===== config.mk =====
export PLATFORM = asap7
export DESIGN_NAME = bf_io_uart
export DESIGN_NICKNAME = d
export VERILOG_FILES = /design/src/rtl/bf_io_uart_pkg.sv /design/src/rtl/bf_sync_fifo.sv /design/src/rtl/bf_io_uart.sv
export SDC_FILE = /design/constraint.sdc
export NUM_CORES = 1
export LEC_CHECK = 0
export BUFFER_PORTS_ARGS = -buffer_cell BUFx2_ASAP7_75t_R
export CORE_MARGIN = 2.5
export CORE_UTILIZATION = 30
export CORNER = WC
export CTS_CLUSTER_SIZE = 12
export DETAILED_ROUTE_END_ITERATION = 6
export MAX_ROUTING_LAYER = M5
export SYNTH_ARGS = -nofsm -noshare
export SYNTH_HDL_FRONTEND = slang
export SYNTH_SLANG_ARGS = --single-unit

===== constraint.sdc =====
# times in ps, capacitances in fF
create_clock -name clk -period 1050 [get_ports clk]
set_clock_uncertainty 10 [all_clocks]
set_input_delay 0 -clock clk [delete_from_list [all_inputs] [get_ports clk]]
set_output_delay 0 -clock clk [all_outputs]
set_load 2 [all_outputs]

===== src/rtl/bf_io_uart_pkg.sv =====
// Shared types for the bfcpu I/O-port UART bridge.
// Direction codes and 2-bit state encodings for the port, TX and RX FSMs.
package bf_io_uart_pkg;

   localparam logic DIRECTION_READ  = 1'b0;
   localparam logic DIRECTION_WRITE = 1'b1;

   typedef enum logic [1:0] {
      P_IDLE    = 2'd0,
      P_WR_WAIT = 2'd1,
      P_RD_WAIT = 2'd2,
      P_ACK     = 2'd3
   } port_state_t;

   typedef enum logic [1:0] {
      TX_IDLE  = 2'd0,
      TX_START = 2'd1,
      TX_DATA  = 2'd2,
      TX_STOP  = 2'd3
   } tx_state_t;

   typedef enum logic [1:0] {
      RX_IDLE  = 2'd0,
      RX_START = 2'd1,
      RX_DATA  = 2'd2,
      RX_STOP  = 2'd3
   } rx_state_t;

endpackage


===== src/rtl/bf_sync_fifo.sv =====
// Single-clock FIFO with first-word-fall-through head.
// A pop in the same cycle as a push frees room, so a push into a full FIFO is kept.
module bf_sync_fifo #(
   parameter int WIDTH = 8,
   parameter int AW    = 4
) (
   input  logic             clk,
   input  logic             rst,
   input  logic             push,
   input  logic [WIDTH-1:0] din,
   input  logic             pop,
   output logic             full,
   output logic             empty,
   output logic [WIDTH-1:0] head
);

   localparam int          DEPTH    = 1 << AW;
   localparam logic [AW:0] FULL_CNT = (AW + 1)'(DEPTH);

   logic [WIDTH-1:0] mem_q [DEPTH];
   logic [AW-1:0]    wr_ptr_q, wr_ptr_d;
   logic [AW-1:0]    rd_ptr_q, rd_ptr_d;
   logic [AW:0]      count_q, count_d;
   logic             do_push, do_pop;

   assign empty = (count_q == '0);
   assign full  = (count_q == FULL_CNT);
   assign head  = mem_q[rd_ptr_q];

   always_comb begin
      do_pop   = pop && !empty;
      do_push  = push && (!full || do_pop);
      wr_ptr_d = wr_ptr_q + {{(AW-1){1'b0}}, do_push};
      rd_ptr_d = rd_ptr_q + {{(AW-1){1'b0}}, do_pop};
      count_d  = count_q + {{AW{1'b0}}, do_push}
                         - {{AW{1'b0}}, do_pop};
   end

   always_ff @(posedge clk or posedge rst) begin
      if (rst) begin
         wr_ptr_q <= '0;
         rd_ptr_q <= '0;
         count_q  <= '0;
      end else begin
         wr_ptr_q <= wr_ptr_d;
         rd_ptr_q <= rd_ptr_d;
         count_q  <= count_d;
      end
   end

   always_ff @(posedge clk) begin
      if (do_push) mem_q[wr_ptr_q] <= din;
   end

endmodule


===== src/rtl/bf_io_uart.sv =====
// bfcpu I/O-port peripheral bridging io_req/io_ack to an 8N1 UART with RX FIFO.
// Define BF_IO_UART_LOOPBACK_EN to feed uart_txd back into the receiver.
module bf_io_uart
   import bf_io_uart_pkg::*;
#(
   parameter logic [15:0] CLK_DIV    = 16'd868,
   parameter int          RX_FIFO_AW = 4
) (
   input  logic       clk,
   input  logic       rst,
   input  logic       io_req,
   input  logic       io_dir,
   input  logic [7:0] io_wdata,
   output logic       io_ack,
   output logic [7:0] io_rdata,
   input  logic       uart_rxd,
   output logic       uart_txd,
   output logic       rx_overrun
);

   localparam logic [15:0] DIV_M1  = CLK_DIV - 16'd1;
   localparam logic [15:0] HALF_M1 = (CLK_DIV >> 1) - 16'd1;

   port_state_t port_q, port_d;
   logic        ack_q, ack_d;
   logic [7:0]  rdata_q, rdata_d;

   tx_state_t   tx_state_q, tx_state_d;
   logic [15:0] tx_cnt_q, tx_cnt_d;
   logic [2:0]  tx_bit_q, tx_bit_d;
   logic [7:0]  tx_shift_q, tx_shift_d;
   logic        txd_q, txd_d;
   logic        tx_tick, tx_ready, tx_load;

   rx_state_t   rx_state_q, rx_state_d;
   logic [15:0] rx_cnt_q, rx_cnt_d;
   logic [2:0]  rx_bit_q, rx_bit_d;
   logic [7:0]  rx_shift_q, rx_shift_d;
   logic        rx_s1_q, rx_s2_q, rx_prev_q;
   logic        overrun_q, overrun_d;
   logic        rx_in, rx_tick, rx_fall, rx_frame_ok;

   logic        fifo_push, fifo_pop, fifo_full, fifo_empty;
   logic [7:0]  fifo_head;

`ifdef BF_IO_UART_LOOPBACK_EN
   logic unused_rxd;
   assign unused_rxd = uart_rxd;
   assign rx_in      = txd_q;
`else
   assign rx_in      = uart_rxd;
`endif

   assign io_ack     = ack_q;
   assign io_rdata   = rdata_q;
   assign uart_txd   = txd_q;
   assign rx_overrun = overrun_q;

   // Last stop-bit clock counts as ready so back-to-back frames abut.
   assign tx_tick  = (tx_cnt_q == '0);
   assign tx_ready = (tx_state_q == TX_IDLE)
                  || (tx_state_q == TX_STOP && tx_tick);

   always_comb begin
      port_d   = port_q;
      ack_d    = ack_q;
      rdata_d  = rdata_q;
      fifo_pop = 1'b0;
      tx_load  = 1'b0;
      unique case (port_q)
         P_IDLE: begin
            if (io_req && !ack_q)
               port_d = (io_dir == DIRECTION_WRITE) ? P_WR_WAIT : P_RD_WAIT;
         end
         P_WR_WAIT: begin
            if (tx_ready) begin
               tx_load = 1'b1;
               ack_d   = 1'b1;
               port_d  = P_ACK;
            end
         end
         P_RD_WAIT: begin
            if (!fifo_empty) begin
               fifo_pop = 1'b1;
               rdata_d  = fifo_head;
               ack_d    = 1'b1;
               port_d   = P_ACK;
            end
         end
         P_ACK: begin
            if (!io_req) begin
               ack_d  = 1'b0;
               port_d = P_IDLE;
            end
         end
      endcase
   end

   always_comb begin
      tx_state_d = tx_state_q;
      tx_cnt_d   = tx_cnt_q;
      tx_bit_d   = tx_bit_q;
      tx_shift_d = tx_shift_q;
      txd_d      = txd_q;
      if (tx_state_q != TX_IDLE && !tx_tick) tx_cnt_d = tx_cnt_q - 16'd1;
      unique case (tx_state_q)
         TX_IDLE: txd_d = 1'b1;
         TX_START: begin
            if (tx_tick) begin
               tx_state_d = TX_DATA;
               tx_cnt_d   = DIV_M1;
               tx_bit_d   = 3'd0;
               txd_d      = tx_shift_q[0];
               tx_shift_d = {1'b0, tx_shift_q[7:1]};
            end
         end
         TX_DATA: begin
            if (tx_tick) begin
               tx_cnt_d = DIV_M1;
               if (tx_bit_q == 3'd7) begin
                  tx_state_d = TX_STOP;
                  txd_d      = 1'b1;
               end else begin
                  tx_bit_d   = tx_bit_q + 3'd1;
                  txd_d      = tx_shift_q[0];
                  tx_shift_d = {1'b0, tx_shift_q[7:1]};
               end
            end
         end
         TX_STOP: begin
            if (tx_tick) tx_state_d = TX_IDLE;
         end
      endcase
      if (tx_load) begin
         tx_state_d = TX_START;
         tx_cnt_d   = DIV_M1;
         tx_shift_d = io_wdata;
         txd_d      = 1'b0;
      end
   end

   assign rx_tick = (rx_cnt_q == '0);
   assign rx_fall = rx_prev_q && !rx_s2_q;

   always_comb begin
      rx_state_d  = rx_state_q;
      rx_cnt_d    = rx_cnt_q;
      rx_bit_d    = rx_bit_q;
      rx_shift_d  = rx_shift_q;
      rx_frame_ok = 1'b0;
      if (rx_state_q != RX_IDLE && !rx_tick) rx_cnt_d = rx_cnt_q - 16'd1;
      unique case (rx_state_q)
         RX_IDLE: begin
            if (rx_fall) begin
               rx_state_d = RX_START;
               rx_cnt_d   = HALF_M1;
            end
         end
         RX_START: begin
            if (rx_tick) begin
               rx_state_d = rx_s2_q ? RX_IDLE : RX_DATA;
               rx_cnt_d   = DIV_M1;
               rx_bit_d   = 3'd0;
            end
         end
         RX_DATA: begin
            if (rx_tick) begin
               rx_cnt_d   = DIV_M1;
               rx_shift_d = {rx_s2_q, rx_shift_q[7:1]};
               rx_bit_d   = rx_bit_q + 3'd1;
               if (rx_bit_q == 3'd7) rx_state_d = RX_STOP;
            end
         end
         RX_STOP: begin
            if (rx_tick) begin
               rx_state_d  = RX_IDLE;
               rx_frame_ok = rx_s2_q;
            end
         end
      endcase
   end

   always_comb begin
      fifo_push = rx_frame_ok && (!fifo_full || fifo_pop);
      overrun_d = overrun_q || (rx_frame_ok && fifo_full && !fifo_pop);
   end

   always_ff @(posedge clk or posedge rst) begin
      if (rst) begin
         port_q     <= P_IDLE;
         ack_q      <= 1'b0;
         rdata_q    <= 8'h00;
         tx_state_q <= TX_IDLE;
         tx_cnt_q   <= '0;
         tx_bit_q   <= '0;
         tx_shift_q <= '0;
         txd_q      <= 1'b1;
         rx_state_q <= RX_IDLE;
         rx_cnt_q   <= '0;
         rx_bit_q   <= '0;
         rx_shift_q <= '0;
         rx_s1_q    <= 1'b1;
         rx_s2_q    <= 1'b1;
         rx_prev_q  <= 1'b1;
         overrun_q  <= 1'b0;
      end else begin
         port_q     <= port_d;
         ack_q      <= ack_d;
         rdata_q    <= rdata_d;
         tx_state_q <= tx_state_d;
         tx_cnt_q   <= tx_cnt_d;
         tx_bit_q   <= tx_bit_d;
         tx_shift_q <= tx_shift_d;
         txd_q      <= txd_d;
         rx_state_q <= rx_state_d;
         rx_cnt_q   <= rx_cnt_d;
         rx_bit_q   <= rx_bit_d;
         rx_shift_q <= rx_shift_d;
         rx_s1_q    <= rx_in;
         rx_s2_q    <= rx_s1_q;
         rx_prev_q  <= rx_s2_q;
         overrun_q  <= overrun_d;
      end
   end

   bf_sync_fifo #(
      .WIDTH (8),
      .AW    (RX_FIFO_AW)
   ) u_rx_fifo (
      .clk   (clk),
      .rst   (rst),
      .push  (fifo_push),
      .din   (rx_shift_q),
      .pop   (fifo_pop),
      .full  (fifo_full),
      .empty (fifo_empty),
      .head  (fifo_head)
   );

endmodule


==> results of run 1 <==
-- path summary, 6_finish.rpt --
| path | start | to | slack (ps) | cells past startpoint |
|---|---|---|---|---|
| max | rx_cnt_q[13] | u_rx_fifo.count_q[4] | 415 | 8 |
| min | rst | rx_cnt_q[2] | 14 | 7 |
| max reg2reg | rx_cnt_q[13] | u_rx_fifo.count_q[4] | 415 | 8 |
| min reg2reg | rx_s1_q | rx_s2_q | 59 | 1 |
| max in group asynchronous | rst | uart_txd | 875 | 7 |
| min in group clk | uart_rxd | rx_s1_q | 23 | 7 |
-- through the flow --
stage               total power (uW)  setup slack [ps]  hold slack [ps]  utilization [%]
global route                     617               389             15.1             33.5
CTS                              598               416             13.7             33.5
floorplan                        386               471            -28.9                -
global placement                 411               425             1.69             31.3
detailed placement               411               421             1.41             31.3
finish                           595               415             14.5             33.5
-- kinds of logic after synthesis --
| family | Yosys count | share of synthesized area, % |
|---|---|---|
| adder cells (fa/ha/maj) | 1 | 0.123 |
| flip-flops | 215 | 42.4 |
| AND/OR/NAND/NOR | 420 | 23.7 |
| AO/OA/AOI/OAI | 319 | 21.5 |
| buffers and inverters | 264 | 9.08 |
| XOR/XNOR | 32 | 3.10 |
| other | 1 | 0.0264 |
-- sequential cells by signal, indices dropped and copies added (netlist names), 4 cells and up --
name and count:
tx_cnt_q 16, u_rx_fifo.mem_q 128, rx_shift_q 8, rx_cnt_q 16, u_rx_fifo.count_q 5, tx_shift_q 8, u_rx_fifo.rd_ptr_q 4, u_rx_fifo.wr_ptr_q 4
io_rdata 8
-- cell usage after synthesis (3+ instances only) --
cell type,instances,area [um2]
BUFx3,3,0.262
NOR3x1,3,0.481
OR4x1,5,0.510
OA211x2,94,11.0
AOI21x1,23,2.68
BUFx2,73,5.32
AND2x2,33,2.89
XNOR2x2,26,4.17
AND3x1,35,3.06
OR3x1,47,4.11
AND2x4,10,1.46
AND4x1,22,2.25
AND5x1,9,1.05
XOR2x2,6,0.962
NAND3x1,12,1.92
DFFHQNx1,128,37.3
BUFx6f,10,1.46
OR2x2,8,0.700
OA21x2,138,14.1
INVx1,176,7.70
DFFASRHQNx1,87,33.0
OAI21x1,6,0.700
AOI211x1,3,0.525
AO21x1,24,2.10
NAND2x1,215,18.8
AO221x1,3,0.437
NOR2x1,18,1.57
AO32x1,13,1.52
AOI22x1,7,1.02
OA31x2,7,1.53
-- area by class of cell --
type,count,area [um2]
fillers,2483,362
flip-flops and latches,215,70.3
tie cells,87,3.81
well taps,172,5.02
repair buffers,100,7.51
inverters,177,7.80
multi-input cells,772,80.4
clock buffers,33,7.22
clock inverters,1,0.146
-- routing by layer --
metal | GRT usage, % | part of all wire (%) | vias up
M7 | - | 0 | -
M6 | - | 0 | 0
M5 | 1.09 | 2.3 | 0
M4 | 0.528 | 5.7 | 59
M3 | 9.72 | 49 | 412
M2 | 11.9 | 43 | 6274
M1 | - | - | 4302
-- worst max-delay path: stages, from the launching register on --
cell and delay [ps]:
DFFASRHQNx1 112, AND5x1 92, AND5x1 130, OA21x2 64
NAND2x1 20, FAx1 52, AND3x1 54, NOR2x1 20
XNOR2x2 43
-- cells in the final DEF (no fill, tap or decap), drive strengths merged, types with 24 or more instances in the layout --
master / n
OA211: 94
BUF: 133
OR3: 47
XNOR2: 26
INV: 178
TIEHI: 87
AND3: 35
AND2: 43
DFFHQN: 128
AO21: 24
NAND2: 216
DFFASRHQN: 87
OA21: 138
-- power groups by stage --
stage                     logic [uW]  clock network [uW]  registers [uW]
after floorplan                  180                   0             207
after global placement           198                   0             213
after detailed placement         198                   0             213
after CTS                        203                 186             209
after global routing             214                 192             210
final                            203                 183             209
==> reports/metrics.yaml, run 1 <==
cts_tree: "done"
finalHoldViolCount: 0
syn2layout_area_growth_pct: 9.88
cts_buffers: 21
dp_cells: 1462
routed_via_density: 7.10
place_congestion: 0.617
grt_pass1_wl_um: 5240
firstDrtPassIters: 4
grt_usage_pct: 6.25
wl_m2_um: 1450
swShare_pct: 32.3
grt_pass1_vias: 9831
postSynthCellCount: 1252
start_kind: "flop"
stdcell_area_um2: 182
clk_pin_slew_worst_paths_ps: 18
die_w_um: 28.5
arrival_ps: 718
initial_core_util_pct: 30.5
dieArea_um2: 813
fin_cells: 1557
dpl.hpwl_um: 2250
ant_nets: 0
max_freq_mhz: 1570
postCtsSetupRepairBufs: 0
place_area_um2: 170
clockBufferDepth: 3
layout_min_cycle_time_ps: 635
yosysUniqueCellTypes: 38
cp-end-kind: "flop"
ir_drop_v: 0.00142
synth_ff_type: "DFFHQNx1"
relSlewSlack_pct: 29.4
cellPowerDensity_mw_per_mm2: 3270
async_reset_ff_share_pct: 40.5
m3_length_um: 1640
antenna_cells: 0
setup_tns_ps: 0
worstMarginPinSlew_ps: 226
worstSkewPairLatency_ps: 127
synth-seq-cells: 215
power.internal_uw: 401
wl_um: 3360
clkPwrFrac_pct: 30.7
drt_iter0_markers: 229
grt_start_max_net_pins: 48
m4WireLength_um: 192
numPortBuffers: 23
synthesis.area_um2: 166
root_buffer: "BUFx8"
postCtsHoldBufs: 61
overflow: 0
status: "completed"
path_class: "flop to flop"
path_max_fanout: 18
yosys_warnings: 1
grt_setup_unrepaired: "false"
synth.avg_cell_area_um2: 0.132
setup_viol: 0
die_h_um: 28.5
drc_errors: 0
cp.required_ps: 1133
combPwrFrac_pct: 34.1
min_period_over_period_pct: 60.5
ys_seq_area_share_pct: 42.4
p_leak_uw: 2.21
fin_nets: 1388
vias: 11000
wire_per_inst_um: 2.16
pin_count: 24
num_rows: 86
drive_gt1_share_pct: 33.2
p_seq_share_pct: 35.2
hold_path.class: "primary input to asynchronous set/reset pin"
core-area_um2: 544
p_sw_uw: 192
h-tree-depth: 1
drv_slew: 0
cts_sinks: 215
cap_violations: 0
(Power assumes the default switching activity.)
==> run 2, diff against run 1 <==
Clock period 1050 ps to 640 ps, I/O delays scaled along.
==> reports/metrics.yaml, run 2 (synthesis gave the netlist of run 1 again) <==
critical-path-top-delay-family: "simple AND/OR/NAND/NOR gates"
num_rows: 86  # unchanged
grt_usage_pct: 6.48  # +0.23 points
worstSkewPairLatency_ps: 127  # about the same
cp.buffers_inverters: 0  # unchanged
start_kind: "flop"
place_congestion: 0.610  # -1.2%
dpl.hpwl_um: 2340  # +3.9%
cp.required_ps: 722  # -410 ps
dieArea_um2: 813  # unchanged
fin_nets: 1396  # +0.58%
grt_start_max_net_pins: 53  # +10%
utilization_pct: 33.6  # +0.091 points
hold_path.class: "primary input to flop"
syn2layout_area_growth_pct: 10.2
vias: 11100  # +0.48%
routed_via_density: 7.09  # about the same
ant_nets: 0  # unchanged
reg2reg_depth: 8  # unchanged
worst-path-stages: 8  # unchanged
whs_ps: 5.92  # -8.55 ps
clk_pin_slew_worst_paths_ps: 18  # about the same
wire_per_inst_um: 2.23  # +3.1%
antenna_cells: 0  # unchanged
drc_errors: 0  # unchanged
cp-end-kind: "flop"
grt_setup_unrepaired: "false"
initial_core_util_pct: 30.5  # unchanged
h-tree-depth: 1  # unchanged
largest_register_ffs: 128  # unchanged
cts_tree: "done"
arrival_ps: 634  # -84 ps
overflow: 0  # unchanged
layout_min_cycle_time_ps: 552  # -83.4 ps
die_w_um: 28.5  # unchanged
firstDrtPassIters: 4  # unchanged
clockBufferDepth: 3  # unchanged
slowest_stage: "DFFASRHQNx1"
relSlewSlack_pct: 26.1  # -3.3 points
n_fill_cell: 2489  # +0.24%
ir_drop_v: 0.00201  # +42%
cts_buffers: 21  # unchanged
reg_top3: "u_rx_fifo.mem_q (128), rx_cnt_q (16), tx_cnt_q (16)"
worstMarginPinSlew_ps: 236  # +10.7 ps
cellPowerDensity_mw_per_mm2: 5350  # +64%
drv_slew: 0  # unchanged
path_max_fanout: 9  # -9
core-area_um2: 544  # unchanged
pin_count: 24  # unchanged
status: "completed"
drive_gt1_share_pct: 33.5  # +0.31 points
setup_tns_ps: 0  # unchanged
numPortBuffers: 23  # unchanged
cap_violations: 0  # unchanged
max_freq_mhz: 1810  # +15%
seqCellArea_um2: 70.3  # unchanged
drt_iter0_markers: 235  # +2.6%
p_leak_uw: 2.22  # +0.47%
path_class: "flop to flop"
postCtsSetupRepairBufs: 0  # unchanged
largest-register: "u_rx_fifo.mem_q"
root_buffer: "BUFx8"
final_common_cell: "NAND2x1"
finalHoldViolCount: 0  # unchanged
hold_depth: 6
setup_viol: 0  # unchanged
die_h_um: 28.5  # unchanged
path_cells: "AND4x1, AND5x1, OA21x2, NAND2x1, FAx1, AND3x1, NOR2x1, XNOR2x2"
grt_pass1_vias: 9994  # +1.7%
min_period_over_period_pct: 86.2  # +26 points
multi_input_area_um2: 80.4  # unchanged
cts_sinks: 215  # unchanged
grt_pass1_wl_um: 5400  # +3.1%
mostFrequentLayoutCells: "215 x NAND2x1, 176 x INVx1, 138 x OA21x2, 128 x DFFHQNx1, 115 x BUFx2"
wl_um: 3490  # +3.7%
cpPeakStageDelay_ps: 104  # -26 ps
[run 2: path summary, 6_finish.rpt]
check	startpoint	end	slack, ps
max in group asynchronous	rst	io_rdata[1]	509
max reg2reg	rx_cnt_q[6]	u_rx_fifo.count_q[4]	88
min in group asynchronous	rst	rx_cnt_q[12]	23
max	rx_cnt_q[6]	u_rx_fifo.count_q[4]	88
min	io_wdata[7]	tx_shift_q[7]	6
min reg2reg	rx_s1_q	rx_s2_q	59
[run 2: per-stage QoR]
step / cells / setup WS (ps) / area (um2) / power (uW)
6_report: 1565 / 88.1 / 183 / 978
5_1_grt: 1565 / 74.2 / 183 / 1010
4_1_cts: 1565 / 91.0 / 183 / 982
3_5_place_dp: 1471 / 96.1 / 171 / 678
3_3_place_gp: 1471 / 94.6 / 171 / 678
2_1_floorplan: 1338 / 61.1 / 170 / 632
[run 2: where the power goes]
group          internal (uW)  leakage [uW]  total (uW)  switching (uW)
logic                    162          1.55         338             174
clock network            177         0.151         297             120
registers                317         0.520         343            25.4
total                    656          2.22         978             320
[run 2: tightest hold or removal path: cells and delay by family]
family | cells | cell delay (ps)
AO/OA/AOI/OAI | 1 | 33
buffers and inverters | 5 | 130
[run 2: timing repair]
action,in CTS,in global routing
endpoints found under the setup margin,0,0
hold buffers,60,0
hold endpoints to repair,54,0
[run 2: cell type report]
type                            count  area share (%)
Clock buffer                       32            3.89
Clock inverter                      2           0.104
Inverter                          177            4.27
Multi-Input combinational cell    772            44.0
Sequential cell                   215            38.5
Tap cell                          172            2.75
Tie cell                           87            2.08
Timing Repair Buffer              108            4.42
[run 2: layer usage]
metal | wire (um) | part of all wire, % | global-route usage (%) | vias to the layer above
M1 | - | - | - | 4318
M2 | 1530 | 44 | 12.3 | 6295
M3 | 1710 | 49 | 10.3 | 427
M4 | 187 | 5.4 | 0.575 | 60
M5 | 60 | 1.7 | 0.835 | 0
M6 | 0 | 0 | - | 0
M7 | 0 | 0 | - | -
